### config.mk
export PLATFORM = asap7
export DESIGN_NAME = fnd_scan_controller
export DESIGN_NICKNAME = d
export VERILOG_FILES = /design/src/rtl/fnd_scan_controller.sv
export SDC_FILE = /design/constraint.sdc
export NUM_CORES = 1
export LEC_CHECK = 0
export ABC_AREA = 1
export BUFFER_PORTS_ARGS = -buffer_cell BUFx2_ASAP7_75t_R
export CORE_UTILIZATION = 50
export CORNER = TC
export DETAILED_ROUTE_END_ITERATION = 7
export PLACE_DENSITY = 0.68
export REMOVE_ABC_BUFFERS = 1
export SYNTH_ARGS = -nofsm -noshare
export SYNTH_HDL_FRONTEND = slang
export SYNTH_SLANG_ARGS = --single-unit
### constraint.sdc
# times in ps, capacitances in fF
create_clock -name i_clk -period 230 [get_ports i_clk]
set_input_delay 34.5 -clock i_clk [delete_from_list [all_inputs] [get_ports i_clk]]
set_output_delay 34.5 -clock i_clk [all_outputs]
set_load 1 [all_outputs]
### src/rtl/fnd_scan_controller.sv
`default_nettype none
// +-----------------------------------------------------------------------------+
// | Module   : fnd_scan_controller                                              |
// | Purpose  : Converts a 14-bit binary value to four BCD digits with a         |
// |            sequential shift-add-3 engine and time-multiplexes the digits    |
// |            for a 4-digit FND at a programmable refresh rate.                |
// | Options  : FND_LEADING_BLANK_EN - blank leading zero digits (digit 0 is     |
// |            never blanked). Undefined: all four digits always shown.         |
// | Revision : 1.0 - initial release                                            |
// +-----------------------------------------------------------------------------+
module fnd_scan_controller #(
  parameter int SCAN_DIV = 100000
) (
  input  logic        i_clk,
  input  logic        i_reset,
  input  logic [13:0] i_value,
  input  logic        i_load,
  output logic [1:0]  o_digitSelect,
  output logic [3:0]  o_bcd,
  output logic        o_digitEn,
  output logic        o_busy,
  output logic        o_ovf
);

  localparam int                TICK_W    = (SCAN_DIV > 2) ? $clog2(SCAN_DIV) : 1;
  localparam logic [TICK_W-1:0] TICK_LAST = TICK_W'(SCAN_DIV - 1);
  localparam logic [13:0]       MAX_VALUE = 14'd9999;
  localparam logic [3:0]        LAST_BIT  = 4'd13;

  typedef enum logic [1:0] {
    ST_IDLE  = 2'd0,
    ST_SHIFT = 2'd1,
    ST_DONE  = 2'd2
  } state_t;

  state_t            state_q, state_d;
  logic [13:0]       shift_q, shift_d;
  logic [15:0]       acc_q,   acc_d;
  logic [3:0]        cnt_q,   cnt_d;
  logic [15:0]       disp_q,  disp_d;
  logic              ovf_q,   ovf_d;
  logic [TICK_W-1:0] tick_q,  tick_d;
  logic [1:0]        sel_q,   sel_d;

  logic [15:0]       w_adj;
  logic              w_en;

  // Add 3 to every BCD nibble that is 5 or more, ahead of the next doubling
  function automatic logic [15:0] add3(input logic [15:0] a);
    logic [15:0] r;
    r = a;
    for (int n = 0; n < 4; n++) begin
      if (a[4*n +: 4] >= 4'd5) begin
        r[4*n +: 4] = a[4*n +: 4] + 4'd3;
      end
    end
    return r;
  endfunction

  assign w_adj = add3(acc_q);

  // Converter: capture clamped value, run 14 add-3/shift steps, publish result
  always_comb begin
    state_d = state_q;
    shift_d = shift_q;
    acc_d   = acc_q;
    cnt_d   = cnt_q;
    disp_d  = disp_q;
    ovf_d   = ovf_q;
    case (state_q)
      ST_IDLE: begin
        if (i_load) begin
          shift_d = (i_value > MAX_VALUE) ? MAX_VALUE : i_value;
          ovf_d   = (i_value > MAX_VALUE);
          acc_d   = 16'd0;
          cnt_d   = 4'd0;
          state_d = ST_SHIFT;
        end
      end
      ST_SHIFT: begin
        // {accumulator, shift register} shifted left by one after the adjust
        acc_d   = {w_adj[14:0], shift_q[13]};
        shift_d = {shift_q[12:0], 1'b0};
        cnt_d   = cnt_q + 4'd1;
        if (cnt_q == LAST_BIT) begin
          state_d = ST_DONE;
        end
      end
      ST_DONE: begin
        // Whole display word changes in one edge so digits never mix values
        disp_d  = acc_q;
        state_d = ST_IDLE;
      end
      default: begin
        state_d = ST_IDLE;
      end
    endcase
  end

  // Scanner: free-running tick divider, digit slot advances on each wrap
  always_comb begin
    tick_d = tick_q + 1'b1;
    sel_d  = sel_q;
    if (tick_q == TICK_LAST) begin
      tick_d = '0;
      sel_d  = sel_q + 2'd1;
    end
  end

  // State registers; reset also discards any conversion in flight
  always_ff @(posedge i_clk) begin
    if (i_reset) begin
      state_q <= ST_IDLE;
      shift_q <= 14'd0;
      acc_q   <= 16'd0;
      cnt_q   <= 4'd0;
      disp_q  <= 16'd0;
      ovf_q   <= 1'b0;
      tick_q  <= '0;
      sel_q   <= 2'd0;
    end else begin
      state_q <= state_d;
      shift_q <= shift_d;
      acc_q   <= acc_d;
      cnt_q   <= cnt_d;
      disp_q  <= disp_d;
      ovf_q   <= ovf_d;
      tick_q  <= tick_d;
      sel_q   <= sel_d;
    end
  end

`ifdef FND_LEADING_BLANK_EN
  // Slot is shown if it is digit 0 or any digit at or above it is non-zero
  always_comb begin
    w_en = 1'b1;
    case (sel_q)
      2'd0:    w_en = 1'b1;
      2'd1:    w_en = |disp_q[15:4];
      2'd2:    w_en = |disp_q[15:8];
      2'd3:    w_en = |disp_q[15:12];
      default: w_en = 1'b1;
    endcase
  end
`else
  assign w_en = 1'b1;
`endif

  // Outputs depend on registers only, never directly on inputs
  assign o_digitSelect = sel_q;
  assign o_bcd         = disp_q[{sel_q, 2'b00} +: 4];
  assign o_digitEn     = w_en;
  assign o_busy        = (state_q != ST_IDLE);
  assign o_ovf         = ovf_q;

endmodule
`default_nettype wire

==> results of run 1 <==
-- routing by layer --
metal | routed length [µm] | global-route usage, % | vias to the layer above
M1 | - | - | 1511
M2 | 373 | 16.8 | 1920
M3 | 436 | 14.8 | 122
M4 | 50 | 2.21 | 20
M5 | 20 | 2.18 | 0
M6 | 0 | 0 | 0
M7 | 0 | 0 | -
-- flip-flops by register name, summed over array words and instances, names as in the netlist --
register       cells
cnt_q              4
o_ovf              1
o_digitSelect      2
state_q            2
shift_q           14
tick_q            17
acc_q             16
disp_q            16
-- area by class of cell --
class                           instances  share of cell area, %
Timing Repair Buffer                   71                   10.3
Clock inverter                          1                  0.116
Multi-Input combinational cell        272                   46.0
Tie cell                                1                 0.0696
Tap cell                               76                   3.53
Clock buffer                           14                   2.48
Sequential cell                        72                   33.4
Inverter                               56                   4.06
-- Yosys cell counts --
library cell / count / area [µm²]
BUFx3: 3 / 0.262
XOR2x2: 12 / 1.92
OA211x2: 18 / 2.10
NOR2x2: 3 / 0.437
AOI22x1: 1 / 0.146
OAI22x1: 3 / 0.437
OR3x1: 7 / 0.612
AOI21x1: 15 / 1.75
DFFHQNx1: 72 / 21.0
NAND2x2: 4 / 0.583
AO21x1: 49 / 4.29
BUFx6f: 3 / 0.437
BUFx2: 12 / 0.875
INVx4: 1 / 0.0875
XNOR2x2: 5 / 0.802
BUFx4f: 2 / 0.233
AO22x1: 5 / 0.656
NOR3x1: 1 / 0.160
NAND3x1: 3 / 0.481
AO32x1: 8 / 0.933
INVx1: 54 / 2.36
NOR2x1: 35 / 3.06
TIEHIx1: 1 / 0.0437
NAND3x2: 1 / 0.292
AND4x2: 1 / 0.117
AND3x1: 8 / 0.700
OA21x2: 13 / 1.33
INVx3: 1 / 0.0729
NAND2x1: 49 / 4.29
AND2x2: 11 / 0.962
OR2x2: 2 / 0.175
OAI21x1: 13 / 1.52
AOI221x1: 1 / 0.204
AOI211x1: 4 / 0.700
-- what timing repair did --
item	CTS	global route
gates cloned	0	1
hold buffers	4	3
setup endpoints to repair	12	13
hold endpoints to repair	4	3
resized for setup	7	12
pin swaps	4	9
setup buffers	3	5
-- path summary, 6_finish.rpt --
kind	start	to	slack, ps
setup / recovery	o_digitSelect[1]	o_bcd[0]	-38
hold / removal	i_reset	shift_q[11]	5
setup reg to reg	tick_q[1]	tick_q[13]	-2
hold reg to reg	shift_q[13]	acc_q[0]	52
-- cell families after synthesis --
group | Yosys count | share of synthesized area (%)
AOI/OAI and AO/OA | 130 | 26.0
xor gates and xnor gates | 17 | 5.05
buffers and inverters | 76 | 8.02
DFF | 72 | 38.9
other | 1 | 0.0810
and+or+nand+nor | 125 | 22.0
-- power breakdown --
group          internal (mW)  switching [mW]  total, mW
combinational         0.0443          0.0521     0.0964
clock                  0.118           0.127      0.246
sequential             0.382         0.00603      0.388
-- stage by stage --
| step | setup slack, ps | hold slack (ps) | power, mW | util [%] | instances |
|---|---|---|---|---|---|
| after global placement | -3.90 | 57.5 | 0.497 | 55.7 | 532 |
| final | -38.3 | 4.65 | 0.730 | 59.0 | 563 |
| after detailed placement | -7.50 | 56.1 | 0.498 | 55.7 | 532 |
| after floorplan | -68.5 | 29.2 | 0.470 | - | 401 |
| after global routing | -50.4 | 0.481 | 0.752 | 59.0 | 563 |
| after CTS | -38.5 | 0.564 | 0.732 | 57.9 | 554 |
-- worst max-delay path, cell delays in order (launching register included) --
cell	delay, ps
DFFHQNx1	62
BUFx3	30
AO21x1	23
AO21x1	23
NAND2x1	13
BUFx3	18
==> reports/results.ini, run 1 <==
[run_status]
outcome=complete, but fails checks
violations=setup timing

[routing]
vias_per_cell=6.35
drcViolationCount=0
drtAntennaViolNets=0
first_iter_violations=54
num_vias=3573
post_drt_wl_per_cell_um=1.56
wl_um=881
firstDrtPassIters=4

[floorplanning]
fp.dieW_um=12.4
rows=38
dieArea_um2=154
die_y_um=12.4
coreArea_um2=106
initial_core_util_pct=50.8
num_io_pins=26

[power]
power_density_nw_per_um2=11600
ir_worst_vdd_mv=4.36
p_leak_nw=59.6

[global_routing]
first_global_vias=3403
grt_usage_pct=7.36
overflow=0
grt_max_degree=33
grt_pass1_wl_mm=1.46

[hold_path]
hold_path_depth=3
hold_path.class=in2reg

[placement]
io_buffer_count=24
place_hpwl_um=645
place.gp.congestion=0.506
placed_cell_area_um2=59.2

[sta]
min_period_over_period_pct=117
setup_viol=6
layout_setup_ws_ps=-38.3
rsz0062_at_grt=true
clock_skew_ps=6.14
worst_pin_slew_ps=77.2
finalSetupTns_ps=-151
hold_violations=0
finalCriticalPeriod_ps=268
slew_headroom_pct=75.9
slew_viol_final=0
max_freq_mhz=3730

[clocking]
cts_buffers=9
clkSlewWorstSetupHoldPaths_ps=33
numClockSinks=72
cts_tree=built
root_buffer=BUFx2
h-tree-depth=3
clockBufferDepth=2
clk_latency_ps=64

[cells_and_area]
stdcell_area_um2=62.8
fillers=572
multi_input_area_um2=28.9
most-common-layout-cells=72 x DFFHQNx1, 52 x INVx1, 49 x AO21x1
diodes=0
synthToLayoutAreaGrowth_pct=16.3
drive_gt1_share_pct=33.7
nets=500
ff_latch_area_um2=21.0
final_common_cell=DFFHQNx1

[critical_path]
cp-start-kind=flop
worstSetupPathType=reg2out
crit_path_max_fanout=8
worstPathArrival_ps=234
r2r_cells=7
endpoint_kind=output port
critPathRequiredTime_ps=196

[synthesis]
synth_area_um2=54.0
synthCells=421
avgSynthCellArea_um2=0.128
synth_cell_types=34
yosys_warnings=1
synth_seq_cells=72
yosysSeqAreaShare_pct=38.9

[job]
drv_cap=0

(Power assumes the default switching activity.)
==> inputs of run 2 (changes only) <==
- ABC_AREA: 1 -> not set
- SKIP_CTS_REPAIR_TIMING: not set -> 1
==> run 2 against run 1 <==
Non-clock buffer count increased by 16. Clock power hardly changed. Core utilization up 2.8 points. Count of clock-buffer cells in the layout increased by 2. Highest routed layer unchanged. The flow still finishes with violations (setup timing).
==> reports/results.ini, run 2 <==
[cells_and_area]
most-common-layout-cells=72 x DFFHQNx1, 49 x BUFx3, 45 x INVx1
top_register=tick_q
drive_gt1_share_pct=39.3
largest_reg_flops=17
nets=495
fillers=580
final_common_cell=DFFHQNx1
diodes=0
reg.largest.list=tick_q: 17 flops, acc_q: 16 flops, disp_q: 16 flops
synthToLayoutAreaGrowth_pct=19.8

[clocking]
cts_tree=built
root_buffer=BUFx2
numClockSinks=72
h-tree-depth=3
clockBufferDepth=2
clk_latency_ps=64
clkSlewWorstSetupHoldPaths_ps=36
cts_buffers=9

[synthesis]
yosys_most_used_dff=DFFHQNx1
avgSynthCellArea_um2=0.129
synthTopCellsByArea=DFFHQNx1 40%, OA211x2 8.2%, NAND2x1 6.3%
yosys_warnings=1
synthCells=409
synth_seq_cells=72
yosysTopAreaCellShare_pct=39.9
synth_top_area_cell=DFFHQNx1
synth_area_um2=52.6
synth_cell_types=30
yosysSeqAreaShare_pct=39.9
synth_common_cells=72 x DFFHQNx1, 46 x INVx1, 38 x NAND2x1, 37 x OA211x2, 29 x AO21x1
synthArstFlopShare_pct=0
yosysMostFrequentCell=DFFHQNx1

[critical_path]
critPathMaxStageDelay_ps=63
cp_slowest_cell=DFFHQNx1
cp-start-kind=flop
crit_path_max_fanout=16
worstPathArrival_ps=246
endpoint_kind=output port
worstPathCellList=BUFx6f > NAND2x1 > OA211x2 > AO21x1 > BUFx3
critPathRequiredTime_ps=196
worstSetupPathType=reg2out

[placement]
place_hpwl_um=692
place_ws_ps=-30.0
place.gp.congestion=0.534
io_buffer_count=24

[sta]
rsz0062_at_grt=true
finalCriticalPeriod_ps=280
slew_headroom_pct=75.6
min_period_over_period_pct=122
slew_viol_final=0
hold_violations=0
setup_viol=22
clock_skew_ps=5.47
finalSetupTns_ps=-418
worst_pin_slew_ps=78.1
layout_setup_ws_ps=-50.1
max_freq_mhz=3570

[floorplanning]
dieArea_um2=150
initial_core_util_pct=51.6
die_y_um=12.3
rows=37
coreArea_um2=102
fp.dieW_um=12.3
num_io_pins=26

[power]
power_density_nw_per_um2=11500
p_leak_nw=63.0
ir_worst_vdd_mv=3.70

[job]
drv_cap=0

[global_routing]
first_global_vias=3513
grt_pass1_wl_mm=1.56
overflow=0
grt_usage_pct=7.91
grt_max_degree=24

[hold_path]
hold_path.class=in2reg

[run_status]
violations=setup timing
outcome=complete, but fails checks

[routing]
drcViolationCount=0
firstDrtPassIters=4
vias_per_cell=6.92
first_iter_violations=129
post_drt_wl_per_cell_um=1.69
num_vias=3852
drtAntennaViolNets=0
wl_um=939

## run 2: changes by cell type after synthesis, sizes merged, moves of 8 or more
| cell | change |
|---|---|
| AOI21 | -12 |
| AO221 | +8 |
| AO21 | -20 |
| NAND2 | -15 |
| NOR2 | -21 |
| BUF | +9 |
| XOR2 | -8 |
| OA211 | +19 |
| INV | -10 |
| AND3 | +12 |
## run 2: cell type report
class	count	area, µm²	area share, %
clock buffer	16	1.69	2.68
timing repair buffer	87	8.11	12.9
multi-input combinational	261	28.0	44.4
tap	74	2.16	3.42
sequential	72	21.0	33.3
inverter	46	2.04	3.24
tie	1	0.0437	0.0694
## run 2: per-layer routing
metal | global-route usage (%) | wire, µm
M2 | 18.7 | 388
M3 | 15.1 | 460
M4 | 1.87 | 61
M5 | 3.04 | 28
M6 | 0 | 0
M7 | 0 | 0
## run 2: report_power, final
part	switching (mW)	internal, mW
logic	0.0437	0.0489
clock network	0.128	0.121
registers	0.00581	0.379
total	0.177	0.549
## run 2: path summary, 6_finish.rpt
| path | startpoint | to | slack (ps) | cells past startpoint |
|---|---|---|---|---|
| worst min register to register | shift_q[13] | acc_q[0] | 53 | 1 |
| worst min-delay path | i_reset | acc_q[15] | 4 | 3 |
| worst max-delay path | o_digitSelect[0] | o_bcd[3] | -50 | 5 |
| worst max register to register | tick_q[4] | tick_q[8] | -19 | 6 |
## run 2: metrics by stage
step	std cells	cell area, µm²	power (mW)	util, %	hold slack, ps
after floorplan	380	50.4	0.455	-	29.2
after global placement	528	59.2	0.481	58.0	54.5
after detailed placement	528	59.2	0.482	58.0	55.1
after CTS	544	60.9	0.715	59.7	0.0856
after global routing	557	63.1	0.745	61.8	0.427
final	557	63.1	0.726	61.8	3.63
## run 2: kinds of logic after synthesis
family	count (synthesis)	share of synthesized area (%)
buf+inv	75	7.98
xor+xnor	8	2.44
compound gates	128	27.7
flops	72	39.9
simple gates	125	21.9
other cells	1	0.0831
## run 2: critical path: cells and delay by family (launching register included)
kind                   cells  cell delay [ps]
DFF                        1               63
AOI/OAI and AO/OA          2               58
buffers and inverters      2               47
and+or+nand+nor            1               11
==> inputs of run 3 (changes only) <==
- BUFFER_PORTS_ARGS: -buffer_cell BUFx2_ASAP7_75t_R -> not set
- CORE_UTILIZATION: 50 -> 36
- DONT_BUFFER_PORTS: not set -> 1
- GPL_ROUTABILITY_DRIVEN: not set -> 1
- PLACE_DENSITY: 0.68 -> 0.5
==> run 3 against run 2 <==
The run still ends with setup timing unresolved. First-iteration DRC count up 3.9%. Register-to-register slack better by 2 ps. Routed wire length is 7.3% higher. Worst hold slack improved by 0.30 ps. Clock power is 17% higher. Non-clock buffer count shrank 25. Cell count is 2.0% lower. Sequential share of layout area grew 1.1 points. Die area increased by 32%. Sequential power hardly changed. Core utilization down 19 points. Maximum frequency rose by 7.9%.
==> reports/results.ini, run 3 (synthesized netlist as in run 2, its figures left out) <==
[clocking]
numClockSinks=72
cts_buffers=9
clkSlewWorstSetupHoldPaths_ps=25
cts_tree=built
root_buffer=BUFx4
h-tree-depth=3
clockBufferDepth=2
clk_latency_ps=65

[cells_and_area]
synthToLayoutAreaGrowth_pct=16.2
largest_reg_flops=17
stdcell_area_um2=61.1
drive_gt1_share_pct=36.0
final_common_cell=DFFHQNx1
reg.largest.list=tick_q: 17 flops, acc_q: 16 flops, disp_q: 16 flops
fin_cells=546
nets=470
most-common-layout-cells=72 x DFFHQNx1, 45 x INVx1, 39 x BUFx3
top_register=tick_q
diodes=0

[run_status]
outcome=complete, but fails checks
violations=setup timing

[sta]
slew_viol_final=0
min_period_over_period_pct=113
slew_headroom_pct=75.5
layout_setup_ws_ps=-29.7
finalCriticalPeriod_ps=260
clock_skew_ps=4.03
worst_pin_slew_ps=78.4
hold_violations=0
setup_viol=20
max_freq_mhz=3850
rsz0062_at_grt=true

[floorplanning]
fp.dieW_um=14.1
die_y_um=14.1
dieArea_um2=199
initial_core_util_pct=36.8
num_io_pins=26
rows=44
coreArea_um2=143

[global_routing]
grt_pass1_wl_mm=1.59
grt_max_degree=41
first_global_vias=3346
overflow=0
grt_usage_pct=6.38

[routing]
drtAntennaViolNets=0
vias_per_cell=6.82
wl_mm=1.01
drcViolationCount=0
wl_m3_um=465
wl_m4_um=74
m2_length_um=440
firstDrtPassIters=4
first_iter_violations=134
num_vias=3723
post_drt_wl_per_cell_um=1.85

[power]
p_leak_nw=59.0
power_density_nw_per_um2=12400
ir_worst_vdd_mv=3.51

[critical_path]
crit_path_start=o_digitSelect[0]
cp-start-kind=flop
worstSetupPathType=reg2out
worstPathArrival_ps=225
reg2reg_to=tick_q[9]
endpoint_kind=output port
critPathRequiredTime_ps=196
crit_path_max_fanout=20
reg2reg_slack_ps=-17
r2r_cells=5
crit_path_end=o_bcd[3]
rr_startpoint=tick_q[0]

[placement]
place_ws_ps=-28.3
dp_cells=509
place_hpwl_um=694
io_buffer_count=0
placed_cell_area_um2=57.0
place.gp.congestion=0.541

[hold_path]
hold_path.class=in2reg

[job]
drv_cap=0

-- run 3: report_power, final --
part	total [mW]	internal, mW	leakage [nW]	switching, mW
logic	0.0832	0.0430	40.5	0.0402
registers	0.385	0.380	15.9	0.00576
clock network	0.292	0.152	2.60	0.140
total	0.761	0.575	59.0	0.186
-- run 3: stage by stage --
step | power (mW) | setup TNS (ps) | hold slack, ps | util (%)
floorplan | 0.455 | -4722 | 29.2 | -
global placement | 0.473 | -378 | 32.7 | 39.8
detailed placement | 0.473 | -426 | 32.5 | 39.8
CTS | 0.754 | -607 | -39.0 | 41.2
global route | 0.785 | -454 | 0.390 | 42.7
finish | 0.761 | -300 | 3.93 | 42.7
-- run 3: worst min path at each step --
stage | start | to | slack [ps] | depth (start not counted)
floorplan | i_reset | acc_q[15] | 29 | 1
global placement | i_reset | acc_q[15] | 33 | 1
detailed placement | i_reset | cnt_q[1] | 32 | 1
CTS | i_reset | acc_q[15] | -39 | 1
global route | i_value[1] | shift_q[1] | 0.4 | 2
finish | i_value[1] | shift_q[1] | 4 | 2
-- run 3: cell type report --
class	instances	area, µm²
multi-input combinational	261	27.8
tie	1	0.0437
clock inverter	3	0.219
sequential	72	21.0
fill	726	81.9
tap	88	2.57
clock buffer	13	1.79
timing repair buffer	62	5.72
inverter	46	2.03
-- run 3: critical path: stages (launching register included) --
cell	delay [ps]
DFFHQNx1	56
BUFx6f	29
NAND2x1	12
OA211x2	35
AO21x1	26
-- run 3: layer usage --
layer  vias to the layer above  part of all wire [%]  global-route usage (%)
M5                           0                   2.8                    2.62
M2                        1994                    44                    14.9
M1                        1529                     -                       -
M3                         174                    46                    11.5
M6                           0                     0                       0
M4                          26                   7.3                    2.29
M7                           -                     0                       0
